<file path="config.mk">
export PLATFORM = asap7
export DESIGN_NAME = sng_array_flat
export DESIGN_NICKNAME = d
export VERILOG_FILES = /design/src/rtl/sng_array_if.sv /design/src/rtl/sng_array.sv /design/src/flat_wrapper.sv
export SDC_FILE = /design/constraint.sdc
export NUM_CORES = 1
export LEC_CHECK = 0
export ABC_AREA = 1
export BUFFER_PORTS_ARGS = -buffer_cell BUFx2_ASAP7_75t_R
export CAP_MARGIN = 30
export CORE_MARGIN = 2.5
export CORE_UTILIZATION = 55
export CORNER = BC
export DETAILED_ROUTE_END_ITERATION = 10
export PLACE_DENSITY_LB_ADDON = 0.08
export SLEW_MARGIN = 15
export SYNTH_ARGS = -nofsm -noshare
export SYNTH_HDL_FRONTEND = slang
export SYNTH_SLANG_ARGS = --single-unit
</file>
<file path="constraint.sdc">
# times in ps, capacitances in fF
create_clock -name i_clk_sng -period 190 [get_ports i_clk_sng]
set_clock_uncertainty 5 [all_clocks]
set_input_delay 19 -clock i_clk_sng [delete_from_list [all_inputs] [get_ports i_clk_sng]]
set_output_delay 19 -clock i_clk_sng [all_outputs]
set_load 5 [all_outputs]
</file>
<file path="src/rtl/sng_array_if.sv">
// sng_array_if: control/data bundle for the stochastic number generator array.
//   i_start_sng : request to latch i_x_bn and begin one L-bit stream
//   i_stop_sng  : abort the stream in progress
//   i_x_bn      : CH unsigned WIDTH-bit values, channel c at [c*WIDTH +: WIDTH]
//   o_sn_bits   : registered stochastic bit per channel (channel c on bit c)
//   o_valid     : o_sn_bits carries a stream bit
//   o_busy      : generator is in its GEN state
//   o_done      : one-cycle pulse after a stream completes without abort
// master drives requests/data, slave (the generator) drives results.
interface sng_array_if #(
  parameter int unsigned WIDTH = 4,
  parameter int unsigned CH    = 4
);
  logic                  i_start_sng;
  logic                  i_stop_sng;
  logic [CH*WIDTH-1:0]   i_x_bn;
  logic [CH-1:0]         o_sn_bits;
  logic                  o_valid;
  logic                  o_busy;
  logic                  o_done;

  modport master (
    output i_start_sng, i_stop_sng, i_x_bn,
    input  o_sn_bits, o_valid, o_busy, o_done
  );

  modport slave (
    input  i_start_sng, i_stop_sng, i_x_bn,
    output o_sn_bits, o_valid, o_busy, o_done
  );
endinterface

</file>
<file path="src/rtl/sng_array.sv">
// sng_array: CH-channel stochastic number generator. On start, the binary
// inputs are latched and an L = 2^WIDTH bit stream is produced per channel in
// which channel c carries exactly x_c ones. Bits follow a low-discrepancy
// ordering: for stream index j, the bit is x_c[WIDTH-1-m] where m is the
// trailing-zero count of (j+1); j = L-1 always yields 0. Each channel walks
// the same ordering from phase offset (c*STRIDE) mod L.
// Ports:
//   i_clk_sng : clock, rising edge
//   i_rst_sng : asynchronous active-high reset
//   bus       : sng_array_if slave modport (start/stop/x in, bits/valid/busy/done out)
module sng_array #(
  parameter int unsigned WIDTH  = 4,
  parameter int unsigned CH     = 4,
  parameter int unsigned STRIDE = 5
) (
  input logic       i_clk_sng,
  input logic       i_rst_sng,
  sng_array_if.slave bus
);

  typedef enum logic [1:0] {IDLE, GEN, DONE} state_t;

  localparam logic [WIDTH-1:0] K_LAST = '1;
  localparam logic [WIDTH-1:0] K_ONE  = {{(WIDTH-1){1'b0}}, 1'b1};
  localparam logic [WIDTH:0]   J_ONE  = {{WIDTH{1'b0}}, 1'b1};

  state_t              state_q, state_d;
  logic [WIDTH-1:0]    k_q, k_d;
  logic [CH*WIDTH-1:0] x_q, x_d;
  logic [CH-1:0]       sn_q, sn_d;
  logic [CH-1:0]       bits;
  logic                valid_q, valid_d;
  logic                done_q, done_d;

  // Selects the input bit weighted by the lowest set bit of (j+1).
  function automatic logic stoch_bit(input logic [WIDTH-1:0] xc,
                                     input logic [WIDTH-1:0] j);
    logic [WIDTH:0] jp1;
    logic           b;
    logic           found;
    jp1   = {1'b0, j} + J_ONE;
    b     = 1'b0;
    found = 1'b0;
    for (int unsigned m = 0; m < WIDTH; m++) begin
      if (!found && jp1[m]) begin
        b     = xc[WIDTH-1-m];
        found = 1'b1;
      end
    end
    return b;
  endfunction

  // WIDTH-bit addition wraps, giving (k + c*STRIDE) mod L directly.
  always_comb begin : bit_gen
    bits = '0;
    for (int unsigned c = 0; c < CH; c++) begin
      bits[c] = stoch_bit(x_q[c*WIDTH +: WIDTH], k_q + WIDTH'(c * STRIDE));
    end
  end

  always_comb begin : next_state
    state_d = state_q;
    k_d     = k_q;
    x_d     = x_q;
    unique case (state_q)
      IDLE: begin
        if (bus.i_start_sng) begin
          x_d     = bus.i_x_bn;
          k_d     = '0;
          state_d = GEN;
        end
      end
      GEN: begin
        if (bus.i_stop_sng) begin
          k_d     = '0;
          state_d = IDLE;
        end else begin
          k_d = k_q + K_ONE;
          if (k_q == K_LAST) begin
            state_d = DONE;
          end
        end
      end
      DONE: begin
        if (bus.i_start_sng) begin
          x_d     = bus.i_x_bn;
          k_d     = '0;
          state_d = GEN;
        end else begin
          state_d = IDLE;
        end
      end
      default: state_d = IDLE;
    endcase
  end

  // Bit k is computed while in GEN and registered on the same edge that
  // advances k, so the stream trails the state by one cycle. The done pulse
  // is registered from DONE so it lands in the cycle right after the final
  // bit rather than overlapping it.
  always_comb begin : out_next
    valid_d = (state_q == GEN) && !bus.i_stop_sng;
    sn_d    = valid_d ? bits : '0;
    done_d  = (state_q == DONE);
  end

  always_ff @(posedge i_clk_sng or posedge i_rst_sng) begin
    if (i_rst_sng) begin
      state_q <= IDLE;
      k_q     <= '0;
      x_q     <= '0;
      sn_q    <= '0;
      valid_q <= 1'b0;
      done_q  <= 1'b0;
    end else begin
      state_q <= state_d;
      k_q     <= k_d;
      x_q     <= x_d;
      sn_q    <= sn_d;
      valid_q <= valid_d;
      done_q  <= done_d;
    end
  end

  assign bus.o_sn_bits = sn_q;
  assign bus.o_valid   = valid_q;
  assign bus.o_done    = done_q;
  assign bus.o_busy    = (state_q == GEN);

endmodule
</file>
<file path="src/flat_wrapper.sv">
// flat-port wrapper written by rule: the top's interface ports become plain ports
module sng_array_flat 
#(
  parameter int unsigned WIDTH  = 4,
  parameter int unsigned CH     = 4,
  parameter int unsigned STRIDE = 5
)
  (i_clk_sng, i_rst_sng, bus_i_start_sng, bus_i_stop_sng, bus_i_x_bn, bus_o_sn_bits, bus_o_valid, bus_o_busy, bus_o_done);
  sng_array_if #(.WIDTH(WIDTH), .CH(CH)) bus_i ();
  input logic i_clk_sng;
  input logic i_rst_sng;
  input wire logic [$bits(bus_i.i_start_sng)-1:0] bus_i_start_sng;
  input wire logic [$bits(bus_i.i_stop_sng)-1:0] bus_i_stop_sng;
  input wire logic [$bits(bus_i.i_x_bn)-1:0] bus_i_x_bn;
  output wire logic [$bits(bus_i.o_sn_bits)-1:0] bus_o_sn_bits;
  output wire logic [$bits(bus_i.o_valid)-1:0] bus_o_valid;
  output wire logic [$bits(bus_i.o_busy)-1:0] bus_o_busy;
  output wire logic [$bits(bus_i.o_done)-1:0] bus_o_done;
  assign bus_i.i_start_sng = bus_i_start_sng;
  assign bus_i.i_stop_sng = bus_i_stop_sng;
  assign bus_i.i_x_bn = bus_i_x_bn;
  assign bus_o_sn_bits = bus_i.o_sn_bits;
  assign bus_o_valid = bus_i.o_valid;
  assign bus_o_busy = bus_i.o_busy;
  assign bus_o_done = bus_i.o_done;
  sng_array #(.WIDTH(WIDTH), .CH(CH), .STRIDE(STRIDE)) u_core (.i_clk_sng(i_clk_sng), .i_rst_sng(i_rst_sng), .bus(bus_i));
endmodule
</file>
# == After elaboration in Yosys (flattened, before gate mapping) ==
# Index checks and enable logic that the tools add are counted.
# Widths: inputs -> output; s select.
# totals
regBits,28
elab_cells,89
in_bits,20
output_inout_bits,7
# classes
n_reduce_logical,32
mux,37
n_eq_ne,6
n_addsub,8
# op_table
operator,count
$mux 1,29
$add 4x1->4 const B,5
$logic_and 1x1->1,13
$logic_not 1->1,13
$mux 4,3
$add 4x4->4 const B,2
$pmux 4 s2,1
$mux 2,3
$pmux 2 s3,1
$reduce_and 2->1,3
$add 4x3->4 const B,1
$eq 4x4->1 const B,1
$ne 3x2->1 const B,1
$eq 2x1->1 const B,1
$eq 2x2->1 const B,1
$logic_not 2->1,1
$ne 2x1->1 const B,1
$ne 2x2->1 const B,1
$reduce_bool 2->1,1
$reduce_or 2->1,1

# == Logic depth before layout (Yosys ltp) ==
# Gate-level depths: netlist (run 1).
# logic_depth
depth_word,13
depth_mapped,6
mapped_depth_nobuf,6

# == Worst setup path after synthesis (run 1) ==
# Ideal clock, no wire load.
# synth_path
path_kind,register to register
start,register u_core.state_q[0]
end,register u_core.x_q[12]
slack_ps,44.3
path_stages_with_launch,6
synth_period_minus_slack_ps,145.7
setup_ps,14.6
t_arrival_ps,126.0
cell_sequence,DFFASRHQNx1 -> BUFx6f -> AND2x4 -> BUFx12f -> NOR2x1 -> AO21x2
# synth_via
elab_chain_len,3
word_cells_on_any_way,4
cone_classes,1 x eq/ne; 3 x reduce/logical
# synth_lines
item,line_no,rtl
from (decl),sng_array.sv:27,"state_t state_q, state_d;"
from (signal assigned),sng_array.sv:116,state_q <= state_d;
$eq 2x2->1 / $logic_not 2->1 (equally long branches),sng_array.sv:65,unique case (state_q)
$reduce_or 2->1 (no line) *,--,
$reduce_and 2->1 (no line) *,--,
to (signal assigned),sng_array.sv:111,x_q <= '0;
to (signal assigned),sng_array.sv:118,x_q <= x_d;
to (decl),sng_array.sv:29,"logic [CH*WIDTH-1:0] x_q, x_d;"
# Mark *: on every way between the ends. The rest lies on a longest branch, timed or not.
# A chain may end at the register's enable or synchronous reset.

# == Worst setup path in the final report (run 1) ==
# layout_path
start,register u_core.state_q[0]
end,output bus_o_busy
# layout_via
elab_chain_len,1
# layout_lines
item,line_no,rtl
$eq 2x1->1,sng_array.sv:128,assign bus.o_busy = (state_q == GEN);
to (decl),flat_wrapper.sv:17,output wire logic [$bits(bus_i.o_busy)-1:0] bus_o_busy;
# No other way between the ends.

==> flow_metrics.tcl, run 1 <==
set metrics [dict create \
    grt_pass1_vias 1385 \
    initial_core_util_pct 60.0 \
    postLayoutCoreUtil_pct 77.6 \
    p_per_area_nw_per_um2 19500 \
    cts_resized 0 \
    cpPeakStageDelay_ps 58 \
    boundaryPins 27 \
    synthCells 138 \
    area_growth_pct 29.3 \
    clkLatencyLatePin_ps 37 \
    first_pass_iters 4 \
    path_delay_family "flip-flops" \
    synth_cell_type_count 24 \
    critical_path.slowest_cell "DFFASRHQNx1" \
    grt_overflow 0 \
    route.detailed.drc 0 \
    coreArea_um2 34.3 \
    path_class "reg -> out" \
    hpwlAfterDp_um 314 \
    yosysTopAreaCell "DFFASRHQNx1" \
    status "finished clean" \
    vias 1421 \
    row_count 21 \
    cts_tree "built" \
    rsz0062_at_grt "false" \
    crit_path_start_kind "flop" \
    ctsLongestPathBuffers 2 \
    drt-vias-per-instance 5.47 \
    drt-initial-drc-count 37 \
    cts_buffers 3 \
    drv_cap 0 \
    yosysSeqAreaShare_pct 51.6 \
    cp_max_fo 3 \
    period_share_pct 86.9 \
    syn_avg_cell_area_um2 0.149 \
    portBuffers 26 \
    final.setup.tns_ps 0 \
    num-nets-final 240 \
    fp.dieW_um 11.1 \
    antennaDiodeCount 0 \
    synth_flop_cell "DFFASRHQNx1" \
    setup_viol 0 \
    gp_congestion 0.478 \
    power_uw 518 \
    cts_max_level 1 \
    yosys_warnings 1 \
    leakage_nw 11.9 \
    crit_required_ps 166 \
    wl_um 409 \
    die_area_um2 124 \
    hold_violations 0 \
    num-fill-cells 182 \
    die_h_um 11.1 \
    grt_usage_pct 4.12 \
    post_route_cells_drive_above_1_share_pct 33.5 \
    synthTopCellsByArea "DFFASRHQNx1, NOR2x1, AO21x1, INVx1, NAND2x1" \
    synth_top_area_share_pct 51.6 \
    hold_path.class "in -> async" \
    ys_ff_latch 28 \
    grt_max_degree 29 \
    wl_per_cell_um 1.57 \
    clock-root-buffer "BUFx2" \
    layout_min_cycle_time_ps 165 \
    slew_violations 0 \
    critPathBufInv 1 \
    crit_chain "NOR2x2 -> BUFx2" \
    clock.fmax_mhz 6060 \
    async_flop_share_pct 100 \
    endpoint_kind "output pin" \
    worst_pin_slew_ps 61.2 \
    cts_sinks 28 \
    clkTransAtPathRegs_ps 32 \
    syn_area_um2 20.6 \
    synthTopCellsByCount "DFFASRHQNx1, INVx1, NOR2x1" \
    synth.most_common_cell "DFFASRHQNx1" \
    critical_path_arrival_ps 141 \
    vdd_drop_max_mv 6.31 \
    ant_nets 0 \
    grt_pass1_wl_um 657 \
    max-slew-margin-rel_pct 80.9 \
    post-cts-setup-buffers 0 \
]
-- sequential cells by signal, summed over array words and instances (netlist names) --
signal and flops:
u_core.bus.o_done 1, u_core.bus.o_sn_bits 4, u_core.bus.o_valid 1, u_core.k_q 4
u_core.state_q 2, u_core.x_q 16
-- per-stage QoR --
step	worst slack [ps]	hold WS, ps	cells	cell area (um^2)
3_3_place_gp	36.3	28.8	232	24.6
3_5_place_dp	33.1	29.0	232	24.6
4_1_cts	24.2	6.12	260	26.6
5_1_grt	19.9	4.60	260	26.6
6_report	24.9	4.68	260	26.6
2_1_floorplan	44.3	16.9	165	21.8
-- worst paths after layout --
check                      slack [ps]                     startpoint  cells past startpoint                           endpoint
min                                 5                      i_rst_sng                      4         u_core.x_q[11]$_DFFE_PP0P_
min in group i_clk_sng              6                 bus_i_x_bn[15]                      4         u_core.x_q[15]$_DFFE_PP0P_
max                                25  u_core.state_q[0]$_DFFE_PP0P_                      2                         bus_o_busy
max reg2reg                        30      u_core.k_q[0]$_DFFE_PP0P_                      4          u_core.k_q[3]$_DFFE_PP0P_
max in group asynchronous         155                      i_rst_sng                      4         u_core.x_q[13]$_DFFE_PP0P_
min reg2reg                        42     u_core.x_q[14]$_DFFE_PP0P_                      3  u_core.bus.o_sn_bits[3]$_DFF_PP0_
-- layer usage --
layer  wire length (um)  global-route usage [%]  up-vias
M6                    0                       0        2
M3                  197                    8.03       73
M4                   39                    1.79       20
M5                   33                    2.35        2
M1                    -                       -      563
M7                    0                       0        -
M2                  138                    8.03      761
-- area by class of cell --
cell class | count | area, um^2 | share of cell area (%)
inverters | 24 | 1.18 | 4.44
clock buffers | 3 | 0.219 | 0.822
multi-input cells | 80 | 8.06 | 30.3
tie cells | 28 | 1.22 | 4.61
flip-flops and latches | 28 | 10.6 | 39.9
repair buffers | 55 | 4.07 | 15.3
well taps | 42 | 1.22 | 4.61
-- cells by family (layout without fill, tap and decap cells) --
group,Yosys count,after routing,synth area share [%]
buf+inv,29,82,9.00
xor+xnor,1,1,0.780
flops,28,28,51.6
simple gates,47,47,22.1
other cells,1,28,0.213
compound gates,32,32,16.3
-- cell usage in the layout, fill, tap and decap left out, types with 3 or more instances in the layout --
| cell type | netlist | routed |
|---|---|---|
| BUFx2 | 0 | 54 |
| DFFASRHQNx1 | 28 | 28 |
| TIEHIx1 | 1 | 28 |
| INVx1 | 20 | 20 |
| NOR2x1 | 18 | 18 |
| AO21x1 | 16 | 16 |
| NAND2x1 | 10 | 10 |
| AND3x1 | 9 | 9 |
| AOI21x1 | 6 | 6 |
| OAI21x1 | 4 | 4 |
| BUFx3 | 3 | 4 |
| AND2x2 | 3 | 3 |
-- worst min-delay path: stages --
cell and delay [ps]:
BUFx2 10, BUFx2 12, INVx1 5, BUFx3 29
-- report_power, final --
group	leakage [nW]	switching, mW	internal (mW)	total, mW
sequential	3.08	0.0261	0.215	0.241
combinational	8.69	0.111	0.0822	0.193
clock	0.130	0.0624	0.0218	0.0842
total	11.9	0.199	0.319	0.518
-- what timing repair did --
item,in CTS,in global routing
hold buffers,25,0
setup endpoints to repair,0,0
hold endpoints to repair,44,0
No activity file was read; power rests on OpenSTA's default activity.
==> inputs of run 2 (changes only) <==
--- a/config.mk
+++ b/config.mk
@@ -9,10 +9,10 @@
 export BUFFER_PORTS_ARGS = -buffer_cell BUFx2_ASAP7_75t_R
 export CAP_MARGIN = 30
 export CORE_MARGIN = 2.5
-export CORE_UTILIZATION = 55
+export CORE_UTILIZATION = 30
 export CORNER = BC
 export DETAILED_ROUTE_END_ITERATION = 10
-export PLACE_DENSITY_LB_ADDON = 0.08
+export PLACE_DENSITY = 0.58
 export SLEW_MARGIN = 15
 export SYNTH_ARGS = -nofsm -noshare
 export SYNTH_HDL_FRONTEND = slang
==> run 2 against run 1 <==
Via count fell by 4.5%. Clock-buffer cell count unchanged. Power shrank 0.79%. First-iteration DRC count down 16%. Flip-flop and latch count did not move. Register-to-register slack lost 2 ps. Final cell count is 5.8% higher. Critical path type unchanged. Critical endpoint unchanged.
==> flow_metrics.tcl, run 2 (same netlist as run 1, synthesis figures left out) <==
set metrics [dict create \
    top_register "u_core.x_q" \
    route.detailed.drc 0 \
    cpPeakStageDelay_ps 60 \
    fp.dieW_um 13.3 \
    status "finished clean" \
    wl_um 377 \
    largest_reg_flops 16 \
    ctsLongestPathBuffers 2 \
    grt_pass1_vias 1266 \
    slew_violations 0 \
    row_count 29 \
    antennaDiodeCount 0 \
    hpwlAfterDp_um 299 \
    layout_min_cycle_time_ps 168 \
    power_uw 514 \
    cts_sinks 28 \
    boundaryPins 27 \
    cts_resized 0 \
    path_delay_family "flip-flops" \
    post-cts-setup-buffers 0 \
    critical_path_arrival_ps 144 \
    wl_m3_um 173 \
    grt_overflow 0 \
    grt_max_degree 29 \
    drt-initial-drc-count 31 \
    grt.busiest_layer "M2" \
    die_h_um 13.3 \
    post_route_cells_drive_above_1_share_pct 33.2 \
    clkTransAtPathRegs_ps 33 \
    ant_nets 0 \
    rsz0062_at_grt "false" \
    drt-vias-per-instance 4.93 \
    p_per_area_nw_per_um2 19000 \
    leakage_nw 11.8 \
    period_share_pct 88.6 \
    worst_pin_slew_ps 62.6 \
    cts_buffers 3 \
    final_common_cell "BUFx2" \
    gp_congestion 0.528 \
    grt_usage_pct 2.64 \
    final.setup.tns_ps 0 \
    m2_usage_pct 5.83 \
    first_pass_iters 3 \
    wl_per_cell_um 1.37 \
    drv_cap 0 \
    crit_path_start_kind "flop" \
    hold_path.class "in -> reg" \
    grtUsagem3_pct 4.71 \
    critPathBufInv 1 \
    crit_required_ps 166 \
    portBuffers 26 \
    cts_hold_buffers 25 \
    dr_wl_m4_um 35 \
    m2_length_um 148 \
    die_area_um2 176 \
    clock.fmax_mhz 5940 \
    mostFrequentLayoutCells "BUFx2, DFFASRHQNx1, TIEHIx1, INVx1, NOR2x1" \
    clock-root-buffer "BUFx2" \
    crit_chain "NOR2x2 -> BUFx2" \
    clkLatencyLatePin_ps 37 \
    grt_use_m4_pct 1.40 \
    max-slew-margin-rel_pct 80.4 \
    vdd_drop_max_mv 3.68 \
    path_class "reg -> out" \
    area_growth_pct 31.1 \
    setup_viol 0 \
    critical_path.slowest_cell "DFFASRHQNx1" \
    vias 1357 \
    cts_max_level 1 \
    initial_core_util_pct 32.0 \
    hold_violations 0 \
    cp_max_fo 4 \
    cts_tree "built" \
    num-nets-final 239 \
    grt_pass1_wl_um 611 \
    coreArea_um2 64.3 \
    endpoint_kind "output pin" \
]
-- run 2: per-layer routing --
layer | share of wire (%) | vias to the layer above
M7 | 0 | -
M6 | 0 | 0
M5 | 5.0 | 0
M4 | 9.3 | 18
M3 | 46 | 57
M2 | 39 | 721
M1 | - | 561
-- run 2: area by class of cell --
class	count	area, um^2
Clock buffer	3	0.219
Fill cell	325	37.3
Inverter	24	1.18
Multi-Input combinational cell	80	8.06
Sequential cell	28	10.6
Tap cell	58	1.69
Tie cell	28	1.22
Timing Repair Buffer	54	3.98
-- run 2: final timing paths --
check | cells past startpoint | endpoint | slack [ps] | from
worst min register to register | 2 | u_core.x_q[8]$_DFFE_PP0P_ | 44 | u_core.x_q[8]$_DFFE_PP0P_
min in group asynchronous | 4 | u_core.bus.o_sn_bits[0]$_DFF_PP0_ | 6 | i_rst_sng
worst max register to register | 4 | u_core.k_q[3]$_DFFE_PP0P_ | 27 | u_core.k_q[0]$_DFFE_PP0P_
max in group asynchronous | 4 | u_core.k_q[1]$_DFFE_PP0P_ | 156 | i_rst_sng
worst min-delay path | 4 | u_core.x_q[11]$_DFFE_PP0P_ | 6 | bus_i_x_bn[11]
worst max-delay path | 2 | bus_o_busy | 22 | u_core.state_q[0]$_DFFE_PP0P_
-- run 2: worst reg2reg max path, stage by stage (launching register included) --
cell	delay, ps
DFFASRHQNx1	65
NOR2x1	32
NAND3x1	26
NAND2x2	11
OAI21x1	10
-- run 2: stage by stage --
| step | std cells | hold WS (ps) | instance area [um^2] | setup slack, ps | util (%) |
|---|---|---|---|---|---|
| global placement | 247 | 28.9 | 24.9 | 35.6 | 38.8 |
| floorplan | 165 | 16.9 | 21.8 | 44.3 | - |
| global route | 275 | 4.73 | 27.0 | 15.3 | 42.0 |
| detailed placement | 247 | 28.9 | 24.9 | 33.2 | 38.8 |
| CTS | 275 | 5.77 | 27.0 | 19.8 | 42.0 |
| finish | 275 | 5.94 | 27.0 | 21.6 | 42.0 |
-- run 2: power by group --
| group | switching, mW | internal (mW) | leakage (nW) |
|---|---|---|---|
| Sequential | 0.0280 | 0.215 | 3.08 |
| Combinational | 0.106 | 0.0803 | 8.57 |
| Clock | 0.0635 | 0.0218 | 0.130 |
| Total | 0.197 | 0.317 | 11.8 |
==> inputs of run 3 (changes only) <==
--- a/config.mk
+++ b/config.mk
@@ -9,10 +9,10 @@
 export BUFFER_PORTS_ARGS = -buffer_cell BUFx2_ASAP7_75t_R
 export CAP_MARGIN = 30
 export CORE_MARGIN = 2.5
-export CORE_UTILIZATION = 30
+export CORE_UTILIZATION = 56
 export CORNER = BC
 export DETAILED_ROUTE_END_ITERATION = 10
-export PLACE_DENSITY = 0.58
+export PLACE_DENSITY = 0.89
 export SLEW_MARGIN = 15
 export SYNTH_ARGS = -nofsm -noshare
 export SYNTH_HDL_FRONTEND = slang
==> run 3 against run 2 <==
Non-clock buffer count is 1 higher. Largest cell class unchanged. Die area is 31% lower. Combinational power is 2% higher. Largest power group unchanged. Utilization is 37 points higher.
==> flow_metrics.tcl, run 3 (same netlist as run 1, synthesis figures left out) <==
set metrics [dict create \
    status "finished clean" \
    route.detailed.drc 0 \
    coreArea_um2 34.0 \
    hpwlAfterDp_um 314 \
    cts_resized 0 \
    grt_pass1_wl_um 686 \
    crit_chain "NOR2x2 -> BUFx2" \
    grtUsagem3_pct 9.44 \
    area_growth_pct 30.1 \
    m2_length_um 131 \
    wl_per_cell_um 1.62 \
    cts_buffers 3 \
    grt_overflow 0 \
    grt_max_degree 19 \
    dr_wl_m4_um 47 \
    cts_sinks 28 \
    slew_violations 0 \
    hold_path.class "in -> reg" \
    ctsLongestPathBuffers 2 \
    num-nets-final 240 \
    cts_tree "built" \
    largest_reg_flops 16 \
    row_count 21 \
    leakage_nw 12.0 \
    boundaryPins 27 \
    final.setup.tns_ps 0 \
    first_pass_iters 2 \
    place_ws_ps 31.8 \
    setup_viol 0 \
    clkTransAtPathRegs_ps 34 \
    mostFrequentLayoutCells "BUFx2, DFFASRHQNx1, TIEHIx1, INVx1, NOR2x1" \
    m2_usage_pct 7.98 \
    num-fill-cells 161 \
    grt_pass1_vias 1433 \
    die_area_um2 122 \
    fp.dieW_um 11.1 \
    wl_um 422 \
    antennaDiodeCount 0 \
    clock-root-buffer "BUFx2" \
    path_delay_family "flip-flops" \
    vias 1452 \
    critical_path.slowest_cell "DFFASRHQNx1" \
    portBuffers 26 \
    period_share_pct 86.8 \
    critPathBufInv 1 \
    rsz0062_at_grt "false" \
    path_class "reg -> out" \
    crit_required_ps 166 \
    critical_path_arrival_ps 141 \
    ant_nets 0 \
    max-slew-margin-rel_pct 76.9 \
    hold_violations 0 \
    wl_m3_um 221 \
    crit_path_start_kind "flop" \
    grt_usage_pct 4.30 \
    drt-vias-per-instance 5.56 \
    endpoint_kind "output pin" \
    initial_core_util_pct 60.5 \
    post-cts-setup-buffers 0 \
    cpPeakStageDelay_ps 57 \
    p_per_area_nw_per_um2 20300 \
    clkLatencyLatePin_ps 38 \
    clock.fmax_mhz 6060 \
    vdd_drop_max_mv 6.47 \
    cts_max_level 1 \
    worst_slack_ps 25.0 \
    top_register "u_core.x_q" \
    gp_congestion 0.480 \
    grt.busiest_layer "M3" \
    cts_hold_buffers 26 \
    die_h_um 11.1 \
    post_route_cells_drive_above_1_share_pct 33.8 \
    grt_use_m4_pct 1.89 \
    final_common_cell "BUFx2" \
    worst_pin_slew_ps 73.8 \
    layout_min_cycle_time_ps 165 \
    cp_max_fo 3 \
    drt-initial-drc-count 11 \
    drv_cap 0 \
]
## run 3: metrics by stage
step | util [%] | power [mW] | cells | hold WS, ps | instance area (um^2)
after global routing | 78.7 | 0.561 | 261 | 4.11 | 26.8
final | 78.7 | 0.544 | 261 | 4.52 | 26.8
after floorplan | - | 0.402 | 165 | 16.9 | 21.8
after detailed placement | 72.0 | 0.425 | 231 | 28.9 | 24.5
after CTS | 78.7 | 0.543 | 261 | 4.94 | 26.8
after global placement | 72.0 | 0.421 | 231 | 28.9 | 24.5
## run 3: final cells by class
class                           instances  area, um^2  area share (%)
Tap cell                               42        1.22            4.58
Sequential cell                        28        10.6            39.7
Inverter                               24        1.18            4.41
Timing Repair Buffer                   55        4.05            15.1
Clock buffer                            4       0.394            1.47
Tie cell                               28        1.22            4.58
Multi-Input combinational cell         80        8.06            30.1
## run 3: tightest hold or removal path: cells and delay by family
family	cells	cell delay, ps
compound gates	1	12
buf+inv	2	22
simple gates	1	10
## run 3: layer usage
layer | share of wire, % | vias to the layer above
M1 | - | 564
M7 | 0 | -
M4 | 11 | 19
M3 | 52 | 103
M5 | 5.2 | 0
M6 | 0 | 0
M2 | 31 | 766
## run 3: where the power goes
group,internal [mW],switching [mW],total [mW]
combinational,0.0807,0.110,0.190
clock,0.0455,0.0652,0.111
sequential,0.215,0.0282,0.243
total,0.341,0.203,0.544
## run 3: path summary, 6_finish.rpt
path | slack [ps] | start | to | depth (start not counted)
min in group asynchronous | 9 | i_rst_sng | u_core.bus.o_done$_DFF_PP0_ | 4
worst min-delay path | 5 | bus_i_x_bn[11] | u_core.x_q[11]$_DFFE_PP0P_ | 4
worst max-delay path | 25 | u_core.state_q[0]$_DFFE_PP0P_ | bus_o_busy | 2
worst max register to register | 27 | u_core.k_q[0]$_DFFE_PP0P_ | u_core.k_q[1]$_DFFE_PP0P_ | 5
worst min register to register | 44 | u_core.x_q[8]$_DFFE_PP0P_ | u_core.x_q[8]$_DFFE_PP0P_ | 2
max in group asynchronous | 113 | i_rst_sng | u_core.x_q[13]$_DFFE_PP0P_ | 5
